==> config.mk <==
export PLATFORM = asap7
export DESIGN_NAME = serial_port_demux
export DESIGN_NICKNAME = d
export VERILOG_FILES = /design/src/rtl/serial_port_demux.sv
export SDC_FILE = /design/constraint.sdc
export NUM_CORES = 1
export LEC_CHECK = 0
export BUFFER_PORTS_ARGS = -buffer_cell BUFx2_ASAP7_75t_R
export CORE_ASPECT_RATIO = 1.75
export CORE_MARGIN = 1.2
export CORE_UTILIZATION = 30
export CORNER = BC
export CTS_CLUSTER_SIZE = 28
export DETAILED_ROUTE_END_ITERATION = 10
export HOLD_SLACK_MARGIN = 8.0
export PLACE_DENSITY_LB_ADDON = 0.08
export REMOVE_ABC_BUFFERS = 1
export SLEW_MARGIN = 20
export SYNTH_ARGS = -nofsm -noshare
export SYNTH_HDL_FRONTEND = slang
export SYNTH_SLANG_ARGS = --single-unit
==> constraint.sdc <==
# times in ps, capacitances in fF
create_clock -name clk -period 350 [get_ports clk]
set_clock_uncertainty 20 [all_clocks]
set_input_delay 17.5 -clock clk [delete_from_list [all_inputs] [get_ports clk]]
set_output_delay 17.5 -clock clk [all_outputs]
set_load 1 [all_outputs]
==> src/rtl/serial_port_demux.sv <==
// Serial frame demultiplexer: start bit, port address, payload length, then LEN payload
// bits steered to one of 2**PORT_W serial outputs. Optional parity: SERIAL_PORT_DEMUX_PARITY_EN.
module serial_port_demux #(
    parameter int PORT_W = 2,
    parameter int LEN_W = 4,
    localparam int N_PORTS = 2 ** PORT_W
) (
    input  logic               clk,
    input  logic               rst_n,
    input  logic               clkEn,
    input  logic               SerIn,
    output logic [N_PORTS-1:0] SerOut,
    output logic [N_PORTS-1:0] OutValid,
`ifdef SERIAL_PORT_DEMUX_PARITY_EN
    output logic               ParityErr,
`endif
    output logic               Done,
    output logic               Busy
);

    localparam int BC_W = (PORT_W > LEN_W) ? PORT_W : LEN_W;

`ifdef SERIAL_PORT_DEMUX_PARITY_EN
    typedef enum logic [2:0] {
        S_IDLE   = 3'd0,
        S_ADDR   = 3'd1,
        S_LEN    = 3'd2,
        S_DATA   = 3'd3,
        S_PARITY = 3'd4
    } state_t;
`else
    typedef enum logic [1:0] {
        S_IDLE = 2'd0,
        S_ADDR = 2'd1,
        S_LEN  = 2'd2,
        S_DATA = 2'd3
    } state_t;
`endif

    state_t              state_q;
    state_t              state_d;
    logic [PORT_W-1:0]   addr_q;
    logic [PORT_W-1:0]   addr_d;
    logic [LEN_W-1:0]    len_q;
    logic [LEN_W-1:0]    len_d;
    logic [BC_W-1:0]     bitcnt_q;
    logic [BC_W-1:0]     bitcnt_d;
    logic [LEN_W-1:0]    datacnt_q;
    logic [LEN_W-1:0]    datacnt_d;
    logic [N_PORTS-1:0]  ser_out_q;
    logic [N_PORTS-1:0]  ser_out_d;
    logic [N_PORTS-1:0]  out_valid_q;
    logic [N_PORTS-1:0]  out_valid_d;

    // Shift-in values written as shift-or so PORT_W or LEN_W of 1 stays legal.
    logic [PORT_W-1:0]   addr_next;
    logic [LEN_W-1:0]    len_next;

    assign addr_next = (addr_q << 1) | PORT_W'(SerIn);
    assign len_next  = (len_q << 1) | LEN_W'(SerIn);

`ifdef SERIAL_PORT_DEMUX_PARITY_EN
    logic par_q;
    logic par_d;
    logic perr_q;
    logic perr_d;
`endif

    always_ff @(posedge clk or negedge rst_n) begin
        if (!rst_n) begin
            state_q     <= S_IDLE;
            addr_q      <= '0;
            len_q       <= '0;
            bitcnt_q    <= '0;
            datacnt_q   <= '0;
            ser_out_q   <= '0;
            out_valid_q <= '0;
`ifdef SERIAL_PORT_DEMUX_PARITY_EN
            par_q       <= 1'b0;
            perr_q      <= 1'b0;
`endif
        end else begin
            state_q     <= state_d;
            addr_q      <= addr_d;
            len_q       <= len_d;
            bitcnt_q    <= bitcnt_d;
            datacnt_q   <= datacnt_d;
            ser_out_q   <= ser_out_d;
            out_valid_q <= out_valid_d;
`ifdef SERIAL_PORT_DEMUX_PARITY_EN
            par_q       <= par_d;
            perr_q      <= perr_d;
`endif
        end
    end

    // Strobes default to 0 every edge so each one lasts exactly one clk even with a divided clkEn.
    always_comb begin
        state_d     = state_q;
        addr_d      = addr_q;
        len_d       = len_q;
        bitcnt_d    = bitcnt_q;
        datacnt_d   = datacnt_q;
        ser_out_d   = ser_out_q;
        out_valid_d = '0;
`ifdef SERIAL_PORT_DEMUX_PARITY_EN
        par_d       = par_q;
        perr_d      = 1'b0;
`endif
        if (clkEn) begin
            case (state_q)
                S_IDLE: begin
                    if (!SerIn) begin
                        state_d  = S_ADDR;
                        bitcnt_d = '0;
`ifdef SERIAL_PORT_DEMUX_PARITY_EN
                        par_d    = 1'b0;
`endif
                    end
                end
                S_ADDR: begin
                    addr_d = addr_next;
`ifdef SERIAL_PORT_DEMUX_PARITY_EN
                    par_d  = par_q ^ SerIn;
`endif
                    if (bitcnt_q == BC_W'(PORT_W - 1)) begin
                        state_d  = S_LEN;
                        bitcnt_d = '0;
                    end else begin
                        bitcnt_d = bitcnt_q + BC_W'(1);
                    end
                end
                S_LEN: begin
                    len_d = len_next;
`ifdef SERIAL_PORT_DEMUX_PARITY_EN
                    par_d = par_q ^ SerIn;
`endif
                    if (bitcnt_q == BC_W'(LEN_W - 1)) begin
                        bitcnt_d = '0;
                        if (len_next != '0) begin
                            state_d   = S_DATA;
                            datacnt_d = len_next;
                        end else begin
`ifdef SERIAL_PORT_DEMUX_PARITY_EN
                            state_d = S_PARITY;
`else
                            state_d = S_IDLE;
`endif
                        end
                    end else begin
                        bitcnt_d = bitcnt_q + BC_W'(1);
                    end
                end
                S_DATA: begin
                    ser_out_d[addr_q]   = SerIn;
                    out_valid_d[addr_q] = 1'b1;
                    datacnt_d           = datacnt_q - LEN_W'(1);
`ifdef SERIAL_PORT_DEMUX_PARITY_EN
                    par_d               = par_q ^ SerIn;
`endif
                    if (datacnt_q == LEN_W'(1)) begin
`ifdef SERIAL_PORT_DEMUX_PARITY_EN
                        state_d = S_PARITY;
`else
                        state_d = S_IDLE;
`endif
                    end
                end
`ifdef SERIAL_PORT_DEMUX_PARITY_EN
                S_PARITY: begin
                    // Even parity: the accumulated bits XOR the parity bit must be zero.
                    perr_d  = par_q ^ SerIn;
                    state_d = S_IDLE;
                end
`endif
                default: begin
                    state_d = S_IDLE;
                end
            endcase
        end
    end

    assign SerOut   = ser_out_q;
    assign OutValid = out_valid_q;
    assign Done     = (state_q == S_IDLE);
    assign Busy     = ~Done;
`ifdef SERIAL_PORT_DEMUX_PARITY_EN
    assign ParityErr = perr_q;
`endif

endmodule

==> results of run 1 <==
==> metrics by stage <==
| stage | worst slack [ps] | power [mW] |
|---|---|---|
| finish | 97.8 | 0.545 |
| global route | 91.7 | 0.566 |
| CTS | 101 | 0.546 |
| detailed placement | 117 | 0.495 |
| global placement | 119 | 0.493 |
| floorplan | 131 | 0.441 |
==> logic make-up (layout without fill, tap and decap cells) <==
group | Yosys count | count (layout)
simple gates | 50 | 50
compound gates | 33 | 33
buf+inv | 32 | 52
flops | 23 | 23
xor+xnor | 3 | 3
other cells | 1 | 23
==> flip-flops by register name, summed over array words and instances (netlist names) <==
signal and count:
OutValid 4, SerOut 4, addr_q 2, bitcnt_q 4, datacnt_q 4, len_q 3, state_q 2
==> report_power, final <==
group,internal (mW),leakage (nW),switching (mW)
clock,0.0154,0.174,0.0310
sequential,0.153,2.64,0.0663
combinational,0.142,7.72,0.137
==> synthesized netlist by cell type <==
master / instances / area share
AND2x2: 4 / 0.017
AND3x1: 7 / 0.030
AND4x1: 2 / 0.010
AND5x1: 3 / 0.017
AND5x2: 1 / 0.014
AO21x1: 8 / 0.035
AO21x2: 1 / 0.0051
AO221x1: 1 / 0.0072
AO22x1: 1 / 0.0065
AO22x2: 2 / 0.014
AO32x1: 1 / 0.0058
AOI21x1: 4 / 0.023
AOI22x1: 3 / 0.022
BUFx2: 1 / 0.0036
BUFx3: 2 / 0.0087
BUFx6f: 4 / 0.029
DFFASRHQNx1: 23 / 0.43
INVx1: 24 / 0.052
INVx3: 1 / 0.0036
NAND2x1: 8 / 0.035
NOR2x1: 6 / 0.026
NOR3x1: 2 / 0.016
OA211x2: 2 / 0.012
OA21x2: 7 / 0.035
OA31x2: 2 / 0.022
OAI21x1: 1 / 0.0058
OR2x2: 4 / 0.017
OR3x1: 3 / 0.013
OR4x1: 5 / 0.025
OR5x1: 5 / 0.029
TIEHIx1: 1 / 0.0022
XNOR2x2: 1 / 0.0080
XOR2x2: 2 / 0.016
==> layout make-up <==
class	instances	area (sq um)	area share
Multi-Input combinational cell	86	9.43	0.385
Sequential cell	23	8.72	0.356
Tap cell	78	2.27	0.0927
Timing Repair Buffer	23	1.68	0.0684
Inverter	25	1.12	0.0458
Tie cell	23	1.01	0.0410
Clock buffer	4	0.292	0.0119
==> per-layer routing <==
metal  GRT usage  vias to the layer above  share of wire
M4        0.0106                       12          0.049
M6             0                        0              0
M2        0.0889                      822           0.36
M3         0.105                       62           0.56
M5        0.0185                        0          0.028
M7             0                        -              0
M1             -                      553              -
==> final timing paths <==
| path | startpoint | endpoint | slack, ps | depth (start not counted) |
|---|---|---|---|---|
| max | state_q[1]$_DFFE_PN0P_ | datacnt_q[0]$_DFFE_PN0P_ | 98 | 5 |
| min | clkEn | datacnt_q[3]$_DFFE_PN0P_ | 9 | 5 |
| max reg2reg | state_q[1]$_DFFE_PN0P_ | datacnt_q[0]$_DFFE_PN0P_ | 98 | 5 |
| min reg2reg | datacnt_q[3]$_DFFE_PN0P_ | datacnt_q[3]$_DFFE_PN0P_ | 19 | 1 |
| max in group asynchronous | rst_n | len_q[2]$_DFFE_PN0P_ | 279 | 5 |
| min in group asynchronous | rst_n | OutValid[0]$_DFF_PN0_ | 14 | 5 |
==> critical path: cells and delay by family (launching register included) <==
family	cells	cell delay, ps
compound gates	2	57
simple gates	1	30
buf+inv	2	53
flops	1	79
==> what timing repair did <==
action | in CTS | in global routing
hold buffers | 10 | 0
hold endpoints to repair | 37 | 0
setup endpoints to repair | 0 | 0
setup buffers | 0 | 0
==> key figures, run 1 <==
Cells and area
  • Non-Filler Instances: 262
  • # diodes: 0
  • Synth-to-layout area growth: 21.7%
  • # nets final: 189
  • Most frequent cells in the layout: BUFx2, INVx1, DFFASRHQNx1, TIEHIx1
  • Fill cells: 332
  • Design Area, Final: 24.5 sq um
  • Final core area utilization: 0.382
  • Most common cell after layout, fill and taps aside: BUFx2
  • Share of layout cells above drive strength 1: 0.293

Hold path
  • Worst hold path type: in2reg

Synth
  • Mean post-synth cell area: 0.142 sq um
  • #FFs+latches synth: 23
  • Synth Instances: 142
  • Largest family of logic cells by synthesized area: simple AND/OR/NAND/NOR gates
  • Simple-gate share of the synthesized area: 0.251
  • Yosys cell types: 33
  • XOR/XNOR share of the synthesized area: 0.0239
  • Seq/Total Area, Yosys: 0.433
  • Ys Warns: 1
  • Synth Cell Area: 20.2 sq um
  • Post-synthesis adder-cell area fraction: 0
  • Compound-Gate Fraction of Synth Area: 0.193

Critical path
  • Worst path slowest cell: DFFASRHQNx1
  • Worst path arrival time: 258 ps
  • Startpoint Class: register
  • Critical path class: reg2reg
  • Worst EP required: 356 ps
  • Crit Path Max Fanout: 14
  • CP endpoint kind: register
  • CP max stage delay: 79 ps
  • Worst-path cell chain: INVx1, OA211x2, OR4x1, AOI22x1, BUFx2

Global routing
  • Global-route wire length before repair: 669 microns
  • Number of global-route vias before repair: 1,310
  • GRT Total Usage: 0.0464
  • Largest net degree at the start of global routing: 24
  • GRT overflow: 0

STA
  • Setup tns final: 0 ps
  • Period utilization: 0.721
  • RSZ-0062 raised after global routing: no
  • Final Hold Viols: 0
  • Max Transition Viols Final: 0
  • Tmin final: 252 ps
  • Final setup viols: 0
  • Slew margin rel.: 0.668
  • Final Hold Slack: 9.38 ps
  • Actual slew at the worst max-slew pin: 106 ps
  • FMAX: 3970 MHz

Placed design
  • Hpwl dp: 310 microns
  • Dpl cell area: 23.5 sq um
  • GPL Wtd Cong: 0.501
  • DP Cell Count: 248
  • IO buf count: 13

Drt
  • DRT iter0 DRCs: 30
  • Drt total wl: 426 microns
  • M3 wire length: 237 microns
  • M4 wire len: 21 microns
  • Routed length on M2: 153 microns
  • Routed WL per cell: 1.63 microns
  • 1st-pass router iterations: 4
  • DRC: 0
  • Number of nets with antenna violations after routing: 0
  • Vias per cell: 5.53
  • Vias: 1,449

Clocking
  • CTS sink count: 23
  • Cts bufs inserted: 3
  • CTS root buffer: BUFx2
  • Post-cts resize count: 0
  • Latest clock arrival within the worst-skew pair: 37 ps
  • H-tree Lvls: 1
  • CTS tree: built
  • Bufs on Longest Clock Path: 2
  • Clock-pin slew on the worst setup and hold paths: 30 ps

Outcome
  • Status: finished, final reports clean

Floorplanning
  • I/O pins: 14
  • Die Width: 8.60 microns
  • Die Y-Extent: 13.2 microns
  • Row cnt: 39
  • Initial Util: 0.314
  • Core area: 64.3 sq um
  • DIE AREA: 114 sq um

Pwr
  • Maximum vdd drop: 3.21 mV
  • Leakage: 10.5 nW
  • PwrDens: 22,200 nW/um^2

Run
  • Max_cap viols: 0
Power figures use the tool's default switching activity.
==> run 2, diff against run 1 <==
--- a/config.mk
+++ b/config.mk
@@ -5,6 +5,7 @@
 export SDC_FILE = /design/constraint.sdc
 export NUM_CORES = 1
 export LEC_CHECK = 0
+export ABC_AREA = 1
 export BUFFER_PORTS_ARGS = -buffer_cell BUFx2_ASAP7_75t_R
 export CORE_ASPECT_RATIO = 1.75
 export CORE_MARGIN = 1.2
==> constraint.sdc (replaced) <==
# times in ps, capacitances in fF
create_clock -name clk -period 230 [get_ports clk]
set_clock_uncertainty 20 [all_clocks]
set_input_delay 11.5 -clock clk [delete_from_list [all_inputs] [get_ports clk]]
set_output_delay 11.5 -clock clk [all_outputs]
set_load 1 [all_outputs]
==> run 2 against run 1 <==
Global-route usage fell by 0.44 points. Clock power rose by 88%. Maximum frequency rose by 23%. Wire length fell by 11%. Count of clock-buffer cells in the layout fell by 1. First-iteration DRC count fell by 73%. Setup slack got worse by 73 ps. Sequential cell count did not move. Cell count rose by 13%. Via count fell by 1.4%. Cell area rose by 10%. Highest routed layer unchanged.
==> key figures, run 2 <==
Pwr
  • PwrDens: 32,900 nW/um^2
  • Tot Pwr: 891 uW
  • Leakage: 12.3 nW
  • Sw Share: 0.474
  • NetSw: 423 uW
  • Register share of total power: 0.330
  • Clock power frac: 0.098
  • Maximum vdd drop: 5.49 mV
  • Combinational power share: 0.572
  • Internal: 468 uW

Synth
  • Top FF cell, synth: DFFASRHQNx1
  • Mean post-synth cell area: 0.132 sq um
  • Dominant cells by area after synthesis: DFFASRHQNx1, OAI21x1, NAND2x1
  • Ys Warns: 1
  • #FFs+latches synth: 23
  • Seq/Total Area, Yosys: 0.402
  • Most frequent cell after synthesis: INVx1
  • Most frequent cells after synthesis: INVx1, OAI21x1, DFFASRHQNx1, NAND2x1, NOR2x1
  • Area leader, netlist: DFFASRHQNx1
  • Yosys cell types: 21
  • Synth Cell Area: 21.7 sq um
  • Synth Instances: 164
  • Asr flop ratio synth: 1.00
  • Share of Yosys cell area claimed by the top area cell type: 0.402

Critical path
  • Worst EP required: 240 ps
  • Critical path class: reg2reg
  • Crit Path Max Fanout: 6
  • Worst path arrival time: 216 ps
  • Startpoint Class: register
  • Worst r2r path cells: 6
  • CP endpoint kind: register

Drt
  • Routed WL per cell: 1.28 microns
  • Vias: 1,428
  • M4 wire len: 14 microns
  • Drt total wl: 378 microns
  • Number of nets with antenna violations after routing: 0
  • DRT iter0 DRCs: 8
  • Routed length on M2: 134 microns
  • DRC: 0
  • 1st-pass router iterations: 2
  • Top layer in use: M5
  • Vias per cell: 4.82
  • M3 wire length: 216 microns

Cells and area
  • Non-Filler Instances: 296
  • # nets final: 219
  • Most common cell after layout, fill and taps aside: INVx1
  • Share of layout cells above drive strength 1: 0.262
  • # diodes: 0
  • Synth-to-layout area growth: 24.5%
  • Footprint of the multi-input gates: 11.2 sq um
  • Seq. cell area: 8.72 sq um
  • Fill cells: 370
  • Most frequent cells in the layout: INVx1, BUFx2, OAI21x1
  • Final core area utilization: 0.383

Global routing
  • GRT Total Usage: 0.0420
  • Largest net degree at the start of global routing: 24
  • Number of global-route vias before repair: 1,369
  • GRT overflow: 0
  • Global-route wire length before repair: 629 microns

Placed design
  • IO buf count: 13
  • DP Cell Count: 279
  • GPL Wtd Cong: 0.501
  • Hpwl dp: 304 microns

STA
  • FMAX: 4860 MHz
  • Final Hold Slack: 14.6 ps
  • Final setup viols: 0
  • Final Hold Viols: 0
  • Slew margin rel.: 0.763
  • Actual slew at the worst max-slew pin: 75.8 ps
  • Setup tns final: 0 ps
  • RSZ-0062 raised after global routing: no
  • Max Transition Viols Final: 0
  • Period utilization: 0.894
  • Tmin final: 206 ps

Clocking
  • Bufs on Longest Clock Path: 2
  • CTS root buffer: BUFx4
  • CTS tree: built
  • CTS sink count: 23
  • Clock-pin slew on the worst setup and hold paths: 20 ps
  • Post-cts resize count: 0
  • H-tree Lvls: 1
  • Cts bufs inserted: 3
  • Latest clock arrival within the worst-skew pair: 41 ps
  • # hold bufs at CTS: 13
  • # Post-CTS Setup Buffers: 0

Outcome
  • Status: finished, final reports clean

Floorplanning
  • DIE AREA: 121 sq um
  • Die Y-Extent: 13.7 microns
  • Row cnt: 41
  • I/O pins: 14
  • Initial Util: 0.308
  • Die Width: 8.83 microns
  • Core area: 70.5 sq um

Hold path
  • WHS Path Cells: 7
  • Worst hold path type: in2reg

Run
  • Max_cap viols: 0
## run 2: cell types whose count changed after synthesis, sizes merged, moves of 4 or more
cell   delta
AND5      -4
AND3      -5
OR5       -5
OAI21    +23
NOR2     +21
BUF       -4
OR4       -5
NAND2    +19
INV       +5
## run 2: through the flow
step                      instance area [sq um]  setup WS [ps]
final                                      27.0           24.4
after global routing                       27.0           16.6
after CTS                                  27.0           23.9
after detailed placement                   25.7           27.0
after global placement                     25.7           29.9
after floorplan                            22.3           24.8
## run 2: critical path, cell delays in order (launching register included)
cell	delay, ps
DFFASRHQNx1	67
INVx1	27
NAND2x1	24
NOR2x1	21
NOR2x1	10
AO21x1	12
BUFx2	13
## run 2: kinds of logic after synthesis
| logic type | synth area share |
|---|---|
| compound gates | 0.214 |
| buf+inv | 0.0813 |
| flops | 0.402 |
| simple gates | 0.279 |
| xor+xnor | 0.0222 |
| other cells | 0.00201 |
## run 2: power groups by stage
stage	Clock (mW)	Sequential, mW	Combinational, mW
after floorplan	0	0.299	0.423
after global routing	0.0935	0.300	0.538
after CTS	0.0899	0.295	0.516
final	0.0872	0.294	0.510
after detailed placement	0	0.299	0.503
after global placement	0	0.298	0.501
## run 2: worst paths after layout
path / endpoint / slack (ps) / start
worst min-delay path: bitcnt_q[1]$_DFFE_PN0P_ / 15 / SerIn
worst min register to register: SerOut[0]$_DFFE_PN0P_ / 18 / SerOut[0]$_DFFE_PN0P_
worst max-delay path: addr_q[0]$_DFFE_PN0P_ / 24 / state_q[0]$_DFFE_PN0P_
max in group asynchronous: bitcnt_q[0]$_DFFE_PN0P_ / 157 / rst_n
worst max register to register: addr_q[0]$_DFFE_PN0P_ / 24 / state_q[0]$_DFFE_PN0P_
min in group asynchronous: SerOut[3]$_DFFE_PN0P_ / 15 / rst_n
## run 2: final cells by class
type | count | share of cell area
tie cells | 23 | 0.0372
repair buffers | 27 | 0.0734
flip-flops and latches | 23 | 0.323
inverters | 30 | 0.0502
well taps | 82 | 0.0885
clock inverters | 1 | 0.00324
multi-input cells | 107 | 0.414
clock buffers | 3 | 0.0113
## run 2: routing by layer
layer,up-vias,GRT usage
M1,579,-
M2,798,0.0793
M3,35,0.0957
M4,16,0.00925
M5,0,0.0183
M6,0,0
M7,-,0
==> run 3, diff against run 2 <==
--- a/config.mk
+++ b/config.mk
@@ -7,7 +7,7 @@
 export LEC_CHECK = 0
 export ABC_AREA = 1
 export BUFFER_PORTS_ARGS = -buffer_cell BUFx2_ASAP7_75t_R
-export CORE_ASPECT_RATIO = 1.75
+export CORE_ASPECT_RATIO = 1.5
 export CORE_MARGIN = 1.2
 export CORE_UTILIZATION = 30
 export CORNER = BC
==> run 3 against run 2 <==
Core utilization grew 0.16 points. Setup slack lost 6.4 ps. Die area shrank 0.64%. Sequential share of layout area shrank 0.052 points.
==> key figures, run 3 (synthesized netlist as in run 2, its figures left out) <==
Outcome
  • Status: finished, final reports clean

Pwr
  • Combinational power share: 0.569
  • Register share of total power: 0.324
  • Tot Pwr: 905 uW
  • Maximum vdd drop: 5.07 mV
  • PwrDens: 33,400 nW/um^2
  • Clock power frac: 0.107
  • Leakage: 12.6 nW
  • Sw Share: 0.467
  • NetSw: 422 uW
  • Internal: 483 uW

Clocking
  • Post-cts resize count: 0
  • CTS sink count: 23
  • CTS tree: built
  • Cts bufs inserted: 3
  • CTS root buffer: BUFx2
  • H-tree Lvls: 1
  • Clock-pin slew on the worst setup and hold paths: 30 ps
  • Latest clock arrival within the worst-skew pair: 37 ps
  • Bufs on Longest Clock Path: 2

Global routing
  • GRT overflow: 0
  • Global-route wire length before repair: 648 microns
  • GRT Total Usage: 0.0428
  • Largest net degree at the start of global routing: 24
  • Number of global-route vias before repair: 1,386

Critical path
  • Most frequent CP cell: NOR2x1
  • Critical path class: reg2reg
  • CP max stage delay: 69 ps
  • Worst EP required: 236 ps
  • CP endpoint kind: register
  • Worst-path cell chain: NAND2x1, NOR2x1, NOR2x1, AO21x1, BUFx2
  • Worst path slowest cell: DFFASRHQNx1
  • Startpoint Class: register
  • Crit Path Max Fanout: 6
  • Worst path arrival time: 218 ps

Run
  • Max_cap viols: 0

Cells and area
  • Seq. cell area: 8.72 sq um
  • # nets final: 221
  • Final core area utilization: 0.385
  • Synth-to-layout area growth: 24.7%
  • Most common cell after layout, fill and taps aside: BUFx2
  • # diodes: 0
  • Share of layout cells above drive strength 1: 0.269
  • Fill cells: 372
  • Design Area, Final: 27.1 sq um
  • Most frequent cells in the layout: BUFx2, INVx1, OAI21x1
  • Footprint of the multi-input gates: 11.2 sq um

Floorplanning
  • DIE AREA: 120 sq um
  • Die Y-Extent: 12.8 microns
  • Initial Util: 0.309
  • I/O pins: 14
  • Die Width: 9.35 microns
  • Row cnt: 38
  • Core area: 70.4 sq um

Drt
  • Drt total wl: 395 microns
  • Number of nets with antenna violations after routing: 0
  • Vias per cell: 4.95
  • Routed length on M2: 145 microns
  • 1st-pass router iterations: 2
  • DRC: 0
  • M4 wire len: 21 microns
  • Routed WL per cell: 1.35 microns
  • M3 wire length: 217 microns
  • Vias: 1,445
  • DRT iter0 DRCs: 17

STA
  • Final Hold Viols: 0
  • Actual slew at the worst max-slew pin: 80.3 ps
  • Setup tns final: 0 ps
  • RSZ-0062 raised after global routing: no
  • FMAX: 4720 MHz
  • Max Transition Viols Final: 0
  • Final setup viols: 0
  • Tmin final: 212 ps
  • Period utilization: 0.922
  • Slew margin rel.: 0.749

Placed design
  • Hpwl dp: 305 microns
  • Dpl cell area: 25.6 sq um
  • GPL Wtd Cong: 0.515
  • IO buf count: 13

Hold path
  • Worst hold path type: in2reg
-- run 3: critical path: cells and delay by family, from the launching register on --
family / cells / cell delay [ps]
and+or+nand+nor: 3 / 82
AOI/OAI and AO/OA: 1 / 13
DFF: 1 / 69
buffers and inverters: 1 / 13
-- run 3: stage by stage --
stage | setup slack, ps | hold slack, ps | instances
global placement | 30.5 | 4.36 | 274
finish | 18.0 | 14.5 | 292
detailed placement | 27.6 | 5.56 | 274
global route | 13.9 | 14.8 | 292
CTS | 20.8 | 13.7 | 292
floorplan | 24.8 | -25.4 | 183
-- run 3: layout make-up --
| cell class | instances | area share |
|---|---|---|
| Clock buffer | 4 | 0.0167 |
| Inverter | 30 | 0.0501 |
| Multi-Input combinational cell | 107 | 0.413 |
| Sequential cell | 23 | 0.322 |
| Tap cell | 76 | 0.0819 |
| Tie cell | 23 | 0.0372 |
| Timing Repair Buffer | 29 | 0.0792 |
-- run 3: repair_timing --
action | 4_1_cts | 5_1_grt
hold buffers | 14 | 0
hold endpoints to repair | 43 | 0
setup buffers | 0 | 0
-- run 3: path summary, 6_finish.rpt --
check	from	endpoint	slack, ps	cells after the start
setup / recovery	state_q[0]$_DFFE_PN0P_	len_q[0]$_DFFE_PN0P_	18	5
hold / removal	SerIn	state_q[1]$_DFFE_PN0P_	14	7
setup reg to reg	state_q[0]$_DFFE_PN0P_	len_q[0]$_DFFE_PN0P_	18	5
hold reg to reg	SerOut[0]$_DFFE_PN0P_	SerOut[0]$_DFFE_PN0P_	18	1
max in group asynchronous	rst_n	len_q[1]$_DFFE_PN0P_	151	6
min in group asynchronous	rst_n	state_q[1]$_DFFE_PN0P_	18	6
-- run 3: per-layer routing --
metal / up-vias / part of all wire / track usage
M7: - / 0 / 0
M6: 0 / 0 / 0
M5: 0 / 0.025 / 0.0132
M4: 13 / 0.053 / 0.0112
M3: 45 / 0.55 / 0.0988
M2: 804 / 0.37 / 0.0824
M1: 583 / - / -
-- run 3: power groups by stage --
| stage | clock, mW | sequential (mW) | combinational [mW] |
|---|---|---|---|
| finish | 0.0970 | 0.293 | 0.515 |
| global route | 0.104 | 0.298 | 0.543 |
| CTS | 0.0997 | 0.294 | 0.520 |
| detailed placement | 0 | 0.298 | 0.507 |
| global placement | 0 | 0.297 | 0.504 |
| floorplan | 0 | 0.299 | 0.423 |
